`src/rtl/bwn_layer_scheduler.sv`:
```
// Layer sequencer for a 4-layer binary-weight network: loads a frame, then walks every
// neuron of every layer. Optional cycle counter enabled by define BWN_SCHED_CYCLE_CNT_EN.
module bwn_layer_scheduler #(
  parameter int unsigned CLASS_NUM1  = 120,
  parameter int unsigned CLASS_NUM2  = 80,
  parameter int unsigned CLASS_NUM3  = 40,
  parameter int unsigned CLASS_NUM4  = 3,
  parameter int unsigned INPUT_SIZE1 = 1274,
  parameter int unsigned INPUT_SIZE2 = 120,
  parameter int unsigned INPUT_SIZE3 = 80,
  parameter int unsigned INPUT_SIZE4 = 40,
  parameter int unsigned D_WL        = 16
) (
  input  logic                   clk,
  input  logic                   rst_n,
  input  logic                   in_valid,
  output logic                   busy,
  output logic                   buf_wr_en,
  output logic                   buf_wr_bank,
  output logic [10:0]            buf_wr_addr,
  output logic                   act_rd_bank,
  output logic [10:0]            act_rd_addr,
  output logic [17:0]            w_rd_addr,
  output logic                   mac_clr,
  output logic                   mac_en,
  output logic [1:0]             layer_sel,
  input  logic signed [D_WL-1:0] acc_in,
  output logic                   out_valid,
  output logic [1:0]             led,
  output logic [31:0]            frame_cycles
);

  localparam logic [2:0] IDLE  = 3'd0;
  localparam logic [2:0] LOAD  = 3'd1;
  localparam logic [2:0] CLR   = 3'd2;
  localparam logic [2:0] ACC   = 3'd3;
  localparam logic [2:0] DRAIN = 3'd4;
  localparam logic [2:0] WB    = 3'd5;
  localparam logic [2:0] DONE  = 3'd6;

  logic [2:0]             state_q, state_d;
  logic [10:0]            load_cnt_q, load_cnt_d;
  logic [10:0]            k_q, k_d;
  logic [10:0]            n_q, n_d;
  logic [1:0]             layer_q, layer_d;
  logic                   bank_q, bank_d;
  logic [17:0]            w_row_q, w_row_d;
  logic                   mac_en_q;
  logic signed [D_WL-1:0] max_q, max_d;
  logic [1:0]             best_q, best_d;
  logic [1:0]             led_q, led_d;
  logic [10:0]            in_size, class_num;
  logic                   last_k, last_n, take_max, start_compute;

  always_comb begin
    unique case (layer_q)
      2'd0: begin in_size = 11'(INPUT_SIZE1); class_num = 11'(CLASS_NUM1); end
      2'd1: begin in_size = 11'(INPUT_SIZE2); class_num = 11'(CLASS_NUM2); end
      2'd2: begin in_size = 11'(INPUT_SIZE3); class_num = 11'(CLASS_NUM3); end
      default: begin in_size = 11'(INPUT_SIZE4); class_num = 11'(CLASS_NUM4); end
    endcase
  end

  assign last_k   = (k_q == in_size - 11'd1);
  assign last_n   = (n_q == class_num - 11'd1);
  // Neuron 0 seeds the maximum; strict compare keeps the lowest index on ties.
  assign take_max = (n_q == 11'd0) || (acc_in > max_q);

  always_comb begin
    state_d       = state_q;
    load_cnt_d    = load_cnt_q;
    k_d           = k_q;
    n_d           = n_q;
    layer_d       = layer_q;
    bank_d        = bank_q;
    w_row_d       = w_row_q;
    max_d         = max_q;
    best_d        = best_q;
    led_d         = led_q;
    start_compute = 1'b0;
    case (state_q)
      IDLE: begin
        if (in_valid) begin
          load_cnt_d = 11'd1;
          if (INPUT_SIZE1 == 1) start_compute = 1'b1;
          else                  state_d       = LOAD;
        end
      end
      LOAD: begin
        if (in_valid) begin
          load_cnt_d = load_cnt_q + 11'd1;
          if (load_cnt_q == 11'(INPUT_SIZE1 - 1)) start_compute = 1'b1;
        end
      end
      CLR: begin
        k_d     = 11'd0;
        state_d = ACC;
      end
      ACC: begin
        k_d = k_q + 11'd1;
        if (last_k) state_d = DRAIN;
      end
      DRAIN: state_d = WB;
      WB: begin
        // Weights are packed row after row, so the next row base is also the next layer base.
        w_row_d = w_row_q + 18'(in_size);
        if (layer_q == 2'd3 && take_max) begin
          max_d  = acc_in;
          best_d = n_q[1:0];
        end
        if (!last_n) begin
          n_d     = n_q + 11'd1;
          state_d = CLR;
        end else if (layer_q == 2'd3) begin
          led_d   = take_max ? n_q[1:0] : best_q;
          state_d = DONE;
        end else begin
          layer_d = layer_q + 2'd1;
          bank_d  = ~bank_q;
          n_d     = 11'd0;
          state_d = CLR;
        end
      end
      DONE: begin
        layer_d = 2'd0;
        bank_d  = 1'b0;
        n_d     = 11'd0;
        state_d = IDLE;
      end
      default: state_d = IDLE;
    endcase
    if (start_compute) begin
      load_cnt_d = 11'd0;
      layer_d    = 2'd0;
      n_d        = 11'd0;
      bank_d     = 1'b0;
      w_row_d    = 18'd0;
      state_d    = CLR;
    end
  end

  always_ff @(posedge clk or negedge rst_n) begin
    if (!rst_n) begin
      state_q    <= IDLE;
      load_cnt_q <= '0;
      k_q        <= '0;
      n_q        <= '0;
      layer_q    <= '0;
      bank_q     <= 1'b0;
      w_row_q    <= '0;
      mac_en_q   <= 1'b0;
      max_q      <= '0;
      best_q     <= '0;
      led_q      <= '0;
    end else begin
      state_q    <= state_d;
      load_cnt_q <= load_cnt_d;
      k_q        <= k_d;
      n_q        <= n_d;
      layer_q    <= layer_d;
      bank_q     <= bank_d;
      w_row_q    <= w_row_d;
      mac_en_q   <= (state_q == ACC);
      max_q      <= max_d;
      best_q     <= best_d;
      led_q      <= led_d;
    end
  end

  assign busy        = (state_q != IDLE);
  assign buf_wr_en   = rst_n && ((((state_q == IDLE) || (state_q == LOAD)) && in_valid) ||
                                 (state_q == WB));
  assign buf_wr_bank = (state_q == WB) ? ~bank_q : 1'b0;
  assign buf_wr_addr = (state_q == WB) ? n_q :
                       ((state_q == IDLE) || (state_q == LOAD)) ? load_cnt_q : 11'd0;
  assign act_rd_bank = bank_q;
  assign act_rd_addr = (state_q == ACC) ? k_q : 11'd0;
  assign w_rd_addr   = (state_q == ACC) ? (w_row_q + 18'(k_q)) : 18'd0;
  assign mac_clr     = (state_q == CLR);
  assign mac_en      = mac_en_q;
  assign layer_sel   = layer_q;
  assign out_valid   = (state_q == DONE);
  assign led         = led_q;

`ifdef BWN_SCHED_CYCLE_CNT_EN
  logic [31:0] cyc_q;
  always_ff @(posedge clk or negedge rst_n) begin
    if (!rst_n)                                            cyc_q <= '0;
    else if (start_compute)                                cyc_q <= '0;
    else if (state_q inside {CLR, ACC, DRAIN, WB, DONE})   cyc_q <= cyc_q + 32'd1;
  end
  assign frame_cycles = cyc_q;
`else
  assign frame_cycles = 32'd0;
`endif

endmodule
```
`config.mk`:
```
export PLATFORM = asap7
export DESIGN_NAME = bwn_layer_scheduler
export DESIGN_NICKNAME = d
export VERILOG_FILES = /design/src/rtl/bwn_layer_scheduler.sv
export SDC_FILE = /design/constraint.sdc
export NUM_CORES = 1
export LEC_CHECK = 0
export ABC_AREA = 1
export BUFFER_PORTS_ARGS = -buffer_cell BUFx2_ASAP7_75t_R
export CAP_MARGIN = 20
export CORE_MARGIN = 3
export CORE_UTILIZATION = 40
export CORNER = BC
export CTS_CLUSTER_SIZE = 28
export DETAILED_ROUTE_END_ITERATION = 7
export HOLD_SLACK_MARGIN = 5.0
export PLACE_DENSITY = 0.66
export SYNTH_ARGS = -nofsm -noshare
export SYNTH_HDL_FRONTEND = slang
export SYNTH_SLANG_ARGS = --single-unit
```
`constraint.sdc`:
```
# times in ps, capacitances in fF
create_clock -name clk -period 430 [get_ports clk]
set_input_delay 21.5 -clock clk [delete_from_list [all_inputs] [get_ports clk]]
set_output_delay 21.5 -clock clk [all_outputs]
set_load 10 [all_outputs]
```
; After elaboration in Yosys (flattened, before gate mapping)
; Cells that the tools add are included.
[op_classes]
reduce_logical = 20
eq_ne = 19
n_bitwise = 1
mux = 36
add_sub_neg = 8
magnitude_cmp = 1
[ops]
columns = op, n
row1 = $mux 11, 9
row2 = $pmux 11 s2, 3
row3 = $mux 18, 3
row4 = $add 18x11->18, 2
row5 = $add 11x1->11 const B, 3
row6 = $pmux 11 s3, 1
row7 = $eq 11x11->1, 2
row8 = $sub 11x1->11 const B, 2
row9 = $pmux 7 s3, 1
row10 = $pmux 3 s6, 1
row11 = $gt 16x16->1, 1
row12 = $mux 3, 5
row13 = $ne 3x3->1 const B, 5
row14 = $reduce_and 3->1, 4
row15 = $eq 11x11->1 const B, 1
row16 = $logic_not 11->1, 1
row17 = $eq 3x3->1 const B, 3
row18 = $reduce_bool 3->1, 3
row19 = $mux 2, 4
row20 = $mux 1, 7
row21 = $eq 3x2->1 const B, 2
row22 = $eq 2x2->1 const B, 2
row23 = $ne 4x4->1 const B, 1
row24 = $pmux 2 s2, 1
row25 = 12 further kinds, 18
[word_totals]
out_inout_bits = 83
register_bits = 78
word_cells = 96
in_bits = 19

; Depth between registers and ports, before layout
; Gate-level depths: netlist of the first run.
[depth]
word_depth = 7
depth_mapped = 13
depth_no_buf = 12

; Least setup slack after synthesis of the first run
; OpenSTA, ideal clock, no wires.
[synth_path]
path_kind = register to output
from = register w_row_q[3]
to = output port w_rd_addr[15]
path_stages_with_launch = 9
n_path_buf = 0
arrival_ps = 235.2
slack_ps = 173.3
required_time_ps = 408.5
cell_sequence = DFFASRHQNx1 -> NOR2x1 -> MAJx2 -> AO21x1 -> AO21x1 -> OAI21x1 -> NOR2x1 -> AND2x2 -> NOR2x1
[synth_via]
elab_chain_len = 2
[synth_rtl]
columns = element, line
row1 = from (decl), 47  ; logic [17:0] w_row_q, w_row_d;
row2 = from (signal assigned), 162  ; w_row_q <= w_row_d;
row3 = $add 18x11->18, 178  ; assign w_rd_addr = (state_q == ACC) ? (w_row_q + 18'(k_q)) : 18'd0;
row4 = $mux 18, 178
row5 = to (decl), 23  ; output logic [17:0] w_rd_addr,
; No other way between the ends.

; Worst setup path after layout of the first run
[layout_path]
from = register state_q[2]
to = output port w_rd_addr[14]
[layout_via]
elab_chain_len = 2
[layout_rtl]
columns = element, line
row1 = from (decl), 41  ; logic [2:0] state_q, state_d;
row2 = from (signal assigned), 156  ; state_q <= state_d;
row3 = $eq 3x2->1, 178
row4 = $mux 18, 178
; No other way between the ends.

==> results_dict.tcl, run 1 <==
set metrics [dict create \
    use_m2_pct 12.9 \
    status "finished clean" \
    layout.nets 1035 \
    via_count 7510 \
    routedWlPerCell_um 2.05 \
    ys_warn_count 1 \
    drt_iter0_markers 134 \
    hold_end "max_q[15]$_DFFE_PN0P_" \
    powerDensity_mw_per_mm2 5190 \
    cts_tree "done" \
    gr-usage-m4_pct 2.20 \
    tightest_slew_ps 151 \
    postCtsSetupBuffers 0 \
    clk_pin_slew_ps 26 \
    grt_overflow 0 \
    multi_input_comb_area_um2 60.2 \
    area_delta_synth_final_pct 12.6 \
    synth_top_cell_area_share_pct 28.8 \
    routed_via_density 6.61 \
    vdd_ir_drop_max_mv 1.72 \
    pin_count 102 \
    fill_cells 1330 \
    drive_gt1_share_pct 26.4 \
    hold_violations 0 \
    insertion_delay_ps 51 \
    r2r_cells 12 \
    ys.flop_type "DFFASRHQNx1" \
    cts_buffer_depth 2 \
    ys_ff_latch 77 \
    synthMostInstantiatedCell "NAND2x1" \
    ys_seq_area_share_pct 28.8 \
    finClkSkew_ps 5.71 \
    dp_hpwl_um 1890 \
    core_area_um2 249 \
    r2r_start "layer_sel[1]$_DFFE_PN0P_" \
    grt_pass1_vias 6735 \
    drt_wl_total_um 2330 \
    grt_setup_unrepaired "no" \
    rows 58 \
    crit_path_start_kind "register" \
    cap_viol_max_count 0 \
    grt_max_degree 43 \
    cts_sinks 77 \
    synth_common_cells "127 x NAND2x1, 124 x INVx1, 77 x DFFASRHQNx1" \
    slew-limit-headroom_pct 52.7 \
    whs_path_depth 5 \
    synth_area_leader_cell "DFFASRHQNx1" \
    regToRegSetupSlack_ps 117 \
    crit_fanout 18 \
    end_kind "output pin" \
    ys_types 46 \
    ant_nets 0 \
    gr-usage-all-layers_pct 5.72 \
    die_w_um 21.9 \
    synth.area.top_cells "DFFASRHQNx1 29%, NAND2x1 11%, OAI21x1 6.8%" \
    async_flop_share_pct 100 \
    setup_viol 0 \
    diodes 0 \
    leakage_nw 65.7 \
    crit_type "register to output pin" \
    synthCells 849 \
    top_usage_layer "M2" \
    final_max_slew_viol_count 0 \
    fp.dieH_um 21.9 \
    m4_length_um 240 \
    first_pass_iters 4 \
    m2_length_um 911 \
    timing.final.crit_share_pct 83.6 \
    tns_ps 0 \
    holdCritPathClass "input pin to register" \
    postLayoutSetupSlackWorst_ps 70.5 \
    dr_wl_m3_um 1090 \
    die-area_um2 480 \
    synth_area_um2 101 \
    routabilityCongestion 0.557 \
    hp-start "acc_in[15]" \
    root_buffer "BUFx4" \
    fmax_mhz 2780 \
    portBuffers 69 \
    use_m3_pct 11.1 \
    drcViolationCount 0 \
    synth.avg_cell_area_um2 0.119 \
    dp_slack_ps 122 \
    register_area_um2 29.2 \
    ctsResizeCount 0 \
    arrival_ps 338 \
    htreeDepth 3 \
    min_period_ps 360 \
    r2r_end "w_row_q[17]$_DFFE_PN0P_" \
    cts_buffers 9 \
    grt_first_pass_wirelength_um 3550 \
    hold_ws_ps 7.69 \
    start_util_pct 40.7 \
    worstPathRequired_ps 409 \
]
## worst max-delay path, cell delays in order (launching register included)
cell and delay, ps:
DFFASRHQNx1 83, INVx4 21, NOR2x1 42, INVx1 74, NOR2x1 20, AND2x2 18
BUFx2 24
## where the power goes
part	total, W	switching [W]	internal (W)	leakage, nW
clock	0.000171	0.000108	0.0000627	1.15
combinational	0.000214	0.000144	0.0000699	56.2
sequential	0.000206	0.0000169	0.000189	8.28
## layout by cell type (no fill, tap or decap), types with 4 or more instances in the layout
cell	synthesis	final
NAND3x1	9	9
XOR2x2	23	23
AO32x1	19	19
NAND2x1	127	127
INVx3	3	4
AND2x2	34	34
OR2x2	6	6
AND3x1	51	51
MAJx2	12	12
DFFASRHQNx1	77	77
AND4x1	5	5
INVx1	124	124
NOR2x1	76	76
BUFx2	52	106
TIEHIx1	1	77
INVx2	5	5
BUFx4	0	9
OR4x1	6	6
INVx4	2	5
TIELOx1	1	32
OA21x2	19	19
AO21x1	31	31
AND5x1	4	4
AOI21x1	38	38
XNOR2x2	20	20
OAI21x1	59	59
BUFx3	4	4
## registers in the layout, indices dropped and copies added (netlist names)
name	count
act_rd_bank	1
best_q	2
k_q	11
layer_sel	2
led	2
load_cnt_q	11
mac_en	1
max_q	16
n_q	11
state_q	3
w_row_q	17
## logic make-up (layout without fill, tap and decap cells)
family	Yosys count	in the layout	synth area share, %
AO/OA/AOI/OAI	179	179	19.7
XOR/XNOR	43	43	6.81
adder cells (fa/ha/maj)	13	13	1.76
buffers and inverters	198	262	11.6
flip-flops	77	77	28.8
other	2	109	0.0864
AND/OR/NAND/NOR	337	337	31.2
## worst max-delay path by stage
stage          slack [ps]                startpoint                       to  cells past startpoint
2_1_floorplan         173    w_row_q[3]$_DFFE_PN0P_            w_rd_addr[15]                      8
3_3_place_gp          124  layer_sel[1]$_DFFE_PN0P_  w_row_q[17]$_DFFE_PN0P_                     12
3_5_place_dp          122  layer_sel[1]$_DFFE_PN0P_  w_row_q[17]$_DFFE_PN0P_                     12
4_1_cts                69    state_q[2]$_DFFE_PN0P_            w_rd_addr[14]                      6
5_1_grt                55    state_q[2]$_DFFE_PN0P_            w_rd_addr[14]                      6
6_report               70    state_q[2]$_DFFE_PN0P_            w_rd_addr[14]                      6
## stage by stage
stage | cell area, µm² | total power (W) | utilization [%] | instances
6_report | 114 | 0.000591 | 45.8 | 1136
4_1_cts | 114 | 0.000593 | 45.8 | 1136
5_1_grt | 114 | 0.000611 | 45.8 | 1136
3_3_place_gp | 109 | 0.000416 | 43.9 | 1082
2_1_floorplan | 106 | 0.000393 | - | 956
3_5_place_dp | 110 | 0.000417 | 44.1 | 1084
## per-layer routing
| layer | share of wire, % | vias up |
|---|---|---|
| M7 | 0 | - |
| M2 | 39 | 4121 |
| M4 | 10 | 72 |
| M3 | 47 | 394 |
| M6 | 0 | 0 |
| M5 | 3.7 | 0 |
| M1 | - | 2923 |
## cell type report
class | instances | area share (%)
flip-flops and latches | 77 | 25.6
multi-input cells | 572 | 52.8
inverters | 135 | 5.45
repair buffers | 111 | 7.41
clock buffers | 10 | 0.870
well taps | 116 | 2.97
clock inverters | 6 | 0.665
tie cells | 109 | 4.18
## what timing repair did
item,CTS,global route
hold buffers,36,0
endpoints found under the setup margin,0,0
endpoints found under the hold margin,52,0
No activity file was read; power rests on OpenSTA's default activity.
==> inputs of run 2 (changes only) <==
clock period = 340 ps   (was 430 ps; I/O delays follow)
==> run 2 against run 1 <==
Effect of this change: flip-flop and latch count did not move; first-iteration DRC count shrank 34%; wire length increased by 1.3%; clock skew fell by 1.3 ps; sequential share of layout area fell by 0.26 points; register-to-register slack got worse by 83 ps; cell count rose by 1.6%; design area increased by 1.0%; utilization grew 0.46 points.
==> results_dict.tcl, run 2 (synthesis gave the netlist of run 1 again) <==
set metrics [dict create \
    r2r_start "state_q[0]$_DFFE_PN0P_" \
    insertion_delay_ps 50 \
    area_delta_synth_final_pct 13.7 \
    hold_ws_ps 7.00 \
    grt_max_degree 42 \
    fill_cells 1374 \
    first_pass_iters 4 \
    htreeDepth 3 \
    die_w_um 21.9 \
    vdd_ir_drop_max_mv 2.32 \
    tns_ps 0 \
    leakage_nw 67.6 \
    end_kind "output pin" \
    timing.final.crit_share_pct 96.8 \
    setup_viol 0 \
    rows 58 \
    grt_pass1_vias 6859 \
    final_cell_mix "127 x NAND2x1, 123 x INVx1, 115 x BUFx2, 77 x DFFASRHQNx1, 77 x TIEHIx1" \
    grt_overflow 0 \
    grt_setup_unrepaired "yes" \
    routabilityCongestion 0.553 \
    die-area_um2 480 \
    r2r_end "n_q[3]$_DFFE_PN0P_" \
    worstPathRequired_ps 323 \
    core_area_um2 249 \
    pin_count 102 \
    diodes 0 \
    cap_viol_max_count 0 \
    min_period_ps 329 \
    via_count 7576 \
    cts_buffers 9 \
    drt_iter0_markers 88 \
    drt_wl_total_um 2360 \
    dp.cells 1088 \
    cts_sinks 77 \
    hold_violations 0 \
    drcViolationCount 0 \
    final_max_slew_viol_count 0 \
    layout.nets 1053 \
    fp.dieH_um 21.9 \
    holdCritPathClass "input pin to async pin" \
    finClkSkew_ps 4.38 \
    dp_hpwl_um 1900 \
    status "finished clean" \
    grt_first_pass_wirelength_um 3670 \
    largest_register_ffs 17 \
    powerDensity_mw_per_mm2 6660 \
    root_buffer "BUFx4" \
    fmax_mhz 3040 \
    reg_top3 "w_row_q x17, max_q x16" \
    tightest_slew_ps 119 \
    ant_nets 0 \
    regToRegSetupSlack_ps 33 \
    regMostFlops "w_row_q" \
    arrival_ps 312 \
    clk_pin_slew_ps 19 \
    multi_input_comb_area_um2 60.2 \
    crit_path_start_kind "register" \
    drive_gt1_share_pct 27.7 \
    power_w 0.000767 \
    cts_tree "done" \
    start_util_pct 40.7 \
    portBuffers 69 \
    gr-usage-all-layers_pct 5.89 \
    register_area_um2 29.2 \
    routed_via_density 6.56 \
    final_cells 1154 \
    final_common_cell "NAND2x1" \
    slew-limit-headroom_pct 62.7 \
    crit_fanout 5 \
    routedWlPerCell_um 2.05 \
    cts_buffer_depth 2 \
    r2r_cells 8 \
    crit_type "register to output pin" \
]
[run 2: cell count changes in the layout (fill, tap and decap cells not counted), sizes merged]
cell	before	now
BUF	121	140
CKINVDC	1	0
[run 2: layer usage]
metal | wire (µm) | track usage (%)
M2 | 907 | 13.4
M3 | 1120 | 11.3
M4 | 259 | 2.49
M5 | 77 | 1.49
M6 | 0 | 0
M7 | 0 | 0
[run 2: area by class of cell]
type / instances / share of cell area, %
Inverter: 135 / 5.41
Clock inverter: 5 / 0.342
Clock buffer: 11 / 1.15
Sequential cell: 77 / 25.4
Tap cell: 116 / 2.94
Tie cell: 109 / 4.14
Multi-Input combinational cell: 572 / 52.3
Timing Repair Buffer: 129 / 8.35
[run 2: worst max path at each step]
stage	start	endpoint	slack (ps)
6_report	w_row_q[3]$_DFFE_PN0P_	w_rd_addr[15]	11
2_1_floorplan	layer_sel[1]$_DFFE_PN0P_	n_q[9]$_DFFE_PN0P_	88
3_5_place_dp	state_q[0]$_DFFE_PN0P_	n_q[3]$_DFFE_PN0P_	41
5_1_grt	w_row_q[3]$_DFFE_PN0P_	w_rd_addr[15]	-2
3_3_place_gp	layer_sel[0]$_DFFE_PN0P_	n_q[3]$_DFFE_PN0P_	47
4_1_cts	w_row_q[4]$_DFFE_PN0P_	w_rd_addr[15]	6
[run 2: critical path, stage by stage, from the launching register on]
cell and delay [ps]:
DFFASRHQNx1 63, NOR2x1 21, MAJx2 24, AO21x1 25, AO21x1 25, OAI21x1 22, NOR2x1 23, AND2x2 22
NOR2x1 7, BUFx2 26
[run 2: through the flow]
| step | setup slack, ps | cell area, µm² | util (%) |
|---|---|---|---|
| after floorplan | 87.5 | 106 | - |
| after global placement | 46.7 | 110 | 44.1 |
| after global routing | -2.19 | 115 | 46.3 |
| after detailed placement | 41.4 | 110 | 44.1 |
| after CTS | 6.13 | 115 | 46.1 |
| final | 10.9 | 115 | 46.3 |
[run 2: report_power, final]
group | switching, W | leakage (nW) | total [W] | internal (W)
Sequential | 0.0000214 | 8.28 | 0.000261 | 0.000240
Clock | 0.000131 | 1.34 | 0.000236 | 0.000104
Combinational | 0.000181 | 58.0 | 0.000270 | 0.0000885
[run 2: timing repair]
action	in CTS	in global routing
hold buffers	46	0
resized for setup	0	1
setup buffers	0	4
setup endpoints to repair	0	2
endpoints found under the hold margin	95	0
==> inputs of run 3 (changes only) <==
clock period = 310 ps   (was 340 ps; I/O delays follow)
==> run 3 against run 2 <==
Effect of this change: flip-flop and latch count is the same; sequential power grew 9.6%; critical path depth grew 1; critical endpoint unchanged.
==> results_dict.tcl, run 3 (synthesis gave the netlist of run 1 again) <==
set metrics [dict create \
    min_period_ps 300 \
    gr-usage-all-layers_pct 6.00 \
    r2r_cells 8 \
    drt_wl_total_um 2430 \
    final_common_cell "NAND2x1" \
    final_cells 1183 \
    cts_tree "done" \
    crit_fanout 5 \
    drcViolationCount 0 \
    area_delta_synth_final_pct 16.3 \
    tns_ps 0 \
    die-area_um2 480 \
    core_area_um2 249 \
    fp.dieH_um 21.9 \
    grt_setup_unrepaired "no" \
    crit_path_start_kind "register" \
    htreeDepth 3 \
    drive_gt1_share_pct 30.0 \
    die_w_um 21.9 \
    root_buffer "BUFx4" \
    setup_viol 0 \
    status "finished clean" \
    m4_length_um 271 \
    routed_via_density 6.55 \
    crit_slowest_cell "DFFASRHQNx1" \
    diodes 0 \
    vdd_ir_drop_max_mv 3.22 \
    final_cell_mix "127 x NAND2x1, 123 x INVx1, 118 x BUFx2, 77 x DFFASRHQNx1, 77 x TIEHIx1" \
    regToRegSetupSlack_ps 31 \
    arrival_ps 284 \
    tightest_slew_ps 171 \
    insertion_delay_ps 49 \
    final_max_slew_viol_count 0 \
    clk_pin_slew_ps 22 \
    via_count 7754 \
    pin_count 102 \
    finClkSkew_ps 3.89 \
    path_cells "NOR2x1, INVx1, AND2x2, AND3x1, AND3x2, OAI21x1, NOR2x1, AND2x2, NOR2x1, BUFx4f" \
    regMostFlops "w_row_q" \
    first_pass_iters 4 \
    ant_nets 0 \
    dp.cells 1098 \
    powerDensity_mw_per_mm2 7090 \
    m2_length_um 922 \
    cts_sinks 77 \
    routedWlPerCell_um 2.06 \
    start_util_pct 40.7 \
    routabilityCongestion 0.555 \
    grt_max_degree 55 \
    cts_buffer_depth 2 \
    rows 58 \
    portBuffers 69 \
    fmax_mhz 3340 \
    dr_wl_m3_um 1140 \
    r2r_end "n_q[10]$_DFFE_PN0P_" \
    cpMostUsedCell "NOR2x1" \
    dp_hpwl_um 1910 \
    slew-limit-headroom_pct 46.5 \
    end_kind "output pin" \
    hold_violations 0 \
    r2r_start "layer_sel[1]$_DFFE_PN0P_" \
    leakage_nw 71.9 \
    crit_type "register to output pin" \
    whs_path_depth 4 \
    timing.final.crit_share_pct 96.7 \
    cap_viol_max_count 0 \
    slowest_delay_ps 53 \
    drt_iter0_markers 116 \
    cts_buffers 9 \
    largest_register_ffs 17 \
    reg_top3 "w_row_q x17, max_q x16" \
    worstPathRequired_ps 295 \
    grt_first_pass_wirelength_um 3740 \
    layout.nets 1082 \
    holdCritPathClass "input pin to register" \
    hp-start "in_valid" \
    maxUsedRoutingLayer "M5" \
    hold_end "load_cnt_q[1]$_DFFE_PN0P_" \
    grt_overflow 0 \
    grt_pass1_vias 6999 \
]
## run 3: changes by cell type in the layout (fill, tap and decap cells not counted), moves of 2 or more
cell,before,now
BUFx4f,0,2
INVx5,1,4
BUFx3,14,37
AO21x2,0,2
AO21x1,31,29
INVx3,6,4
BUFx2,115,118
## run 3: repair_timing
item,CTS,global route
hold buffers,51,0
hold endpoints to repair,41,0
setup endpoints to repair,3,3
gates resized for setup,3,5
setup buffers,11,7
pin swaps,1,5
## run 3: layout make-up
class / instances / area (µm²)
repair buffers: 158 / 12.2
clock inverters: 6 / 0.554
inverters: 135 / 6.23
multi-input cells: 572 / 60.2
flip-flops and latches: 77 / 29.2
well taps: 116 / 3.38
fillers: 1333 / 131
tie cells: 109 / 4.77
clock buffers: 10 / 1.09
## run 3: how the worst max path moves through the flow
stage,from,endpoint,slack (ps)
finish,w_row_q[8]$_DFFE_PN0P_,w_rd_addr[15],10
global route,w_row_q[8]$_DFFE_PN0P_,w_rd_addr[14],0.2
CTS,k_q[6]$_DFFE_PN0P_,w_rd_addr[15],-1
detailed placement,layer_sel[1]$_DFFE_PN0P_,n_q[10]$_DFFE_PN0P_,38
global placement,layer_sel[1]$_DFFE_PN0P_,n_q[10]$_DFFE_PN0P_,41
floorplan,layer_sel[1]$_DFFE_PN0P_,n_q[9]$_DFFE_PN0P_,58
## run 3: report_power, final
part / switching (W) / internal, W / total (W)
combinational: 0.000200 / 0.0000971 / 0.000297
sequential: 0.0000233 / 0.000263 / 0.000286
clock: 0.000154 / 0.0000976 / 0.000251
## run 3: worst max-delay path, delay by kind of cell, from the launching register on
kind,cells,cell delay (ps)
AO/OA/AOI/OAI,1,15
buffers and inverters,2,30
AND/OR/NAND/NOR,7,133
flip-flops,1,53
## run 3: per-layer routing
layer  vias up  track usage (%)
M1        3017                -
M2        4253             13.5
M3         410             11.7
M4          74             2.30
M5           0             1.78
M6           0                0
M7           -                0
## run 3: per-stage QoR
step | setup slack, ps | hold WS, ps | area [µm²] | utilization [%] | power [W]
finish | 10.3 | 9.80 | 118 | 47.3 | 0.000834
global route | 0.209 | 8.09 | 118 | 47.3 | 0.000862
CTS | -1.11 | 7.40 | 117 | 47.0 | 0.000839
detailed placement | 38.4 | 34.0 | 111 | 44.5 | 0.000578
global placement | 41.4 | 33.3 | 111 | 44.5 | 0.000578
floorplan | 57.5 | -1.40 | 106 | - | 0.000545
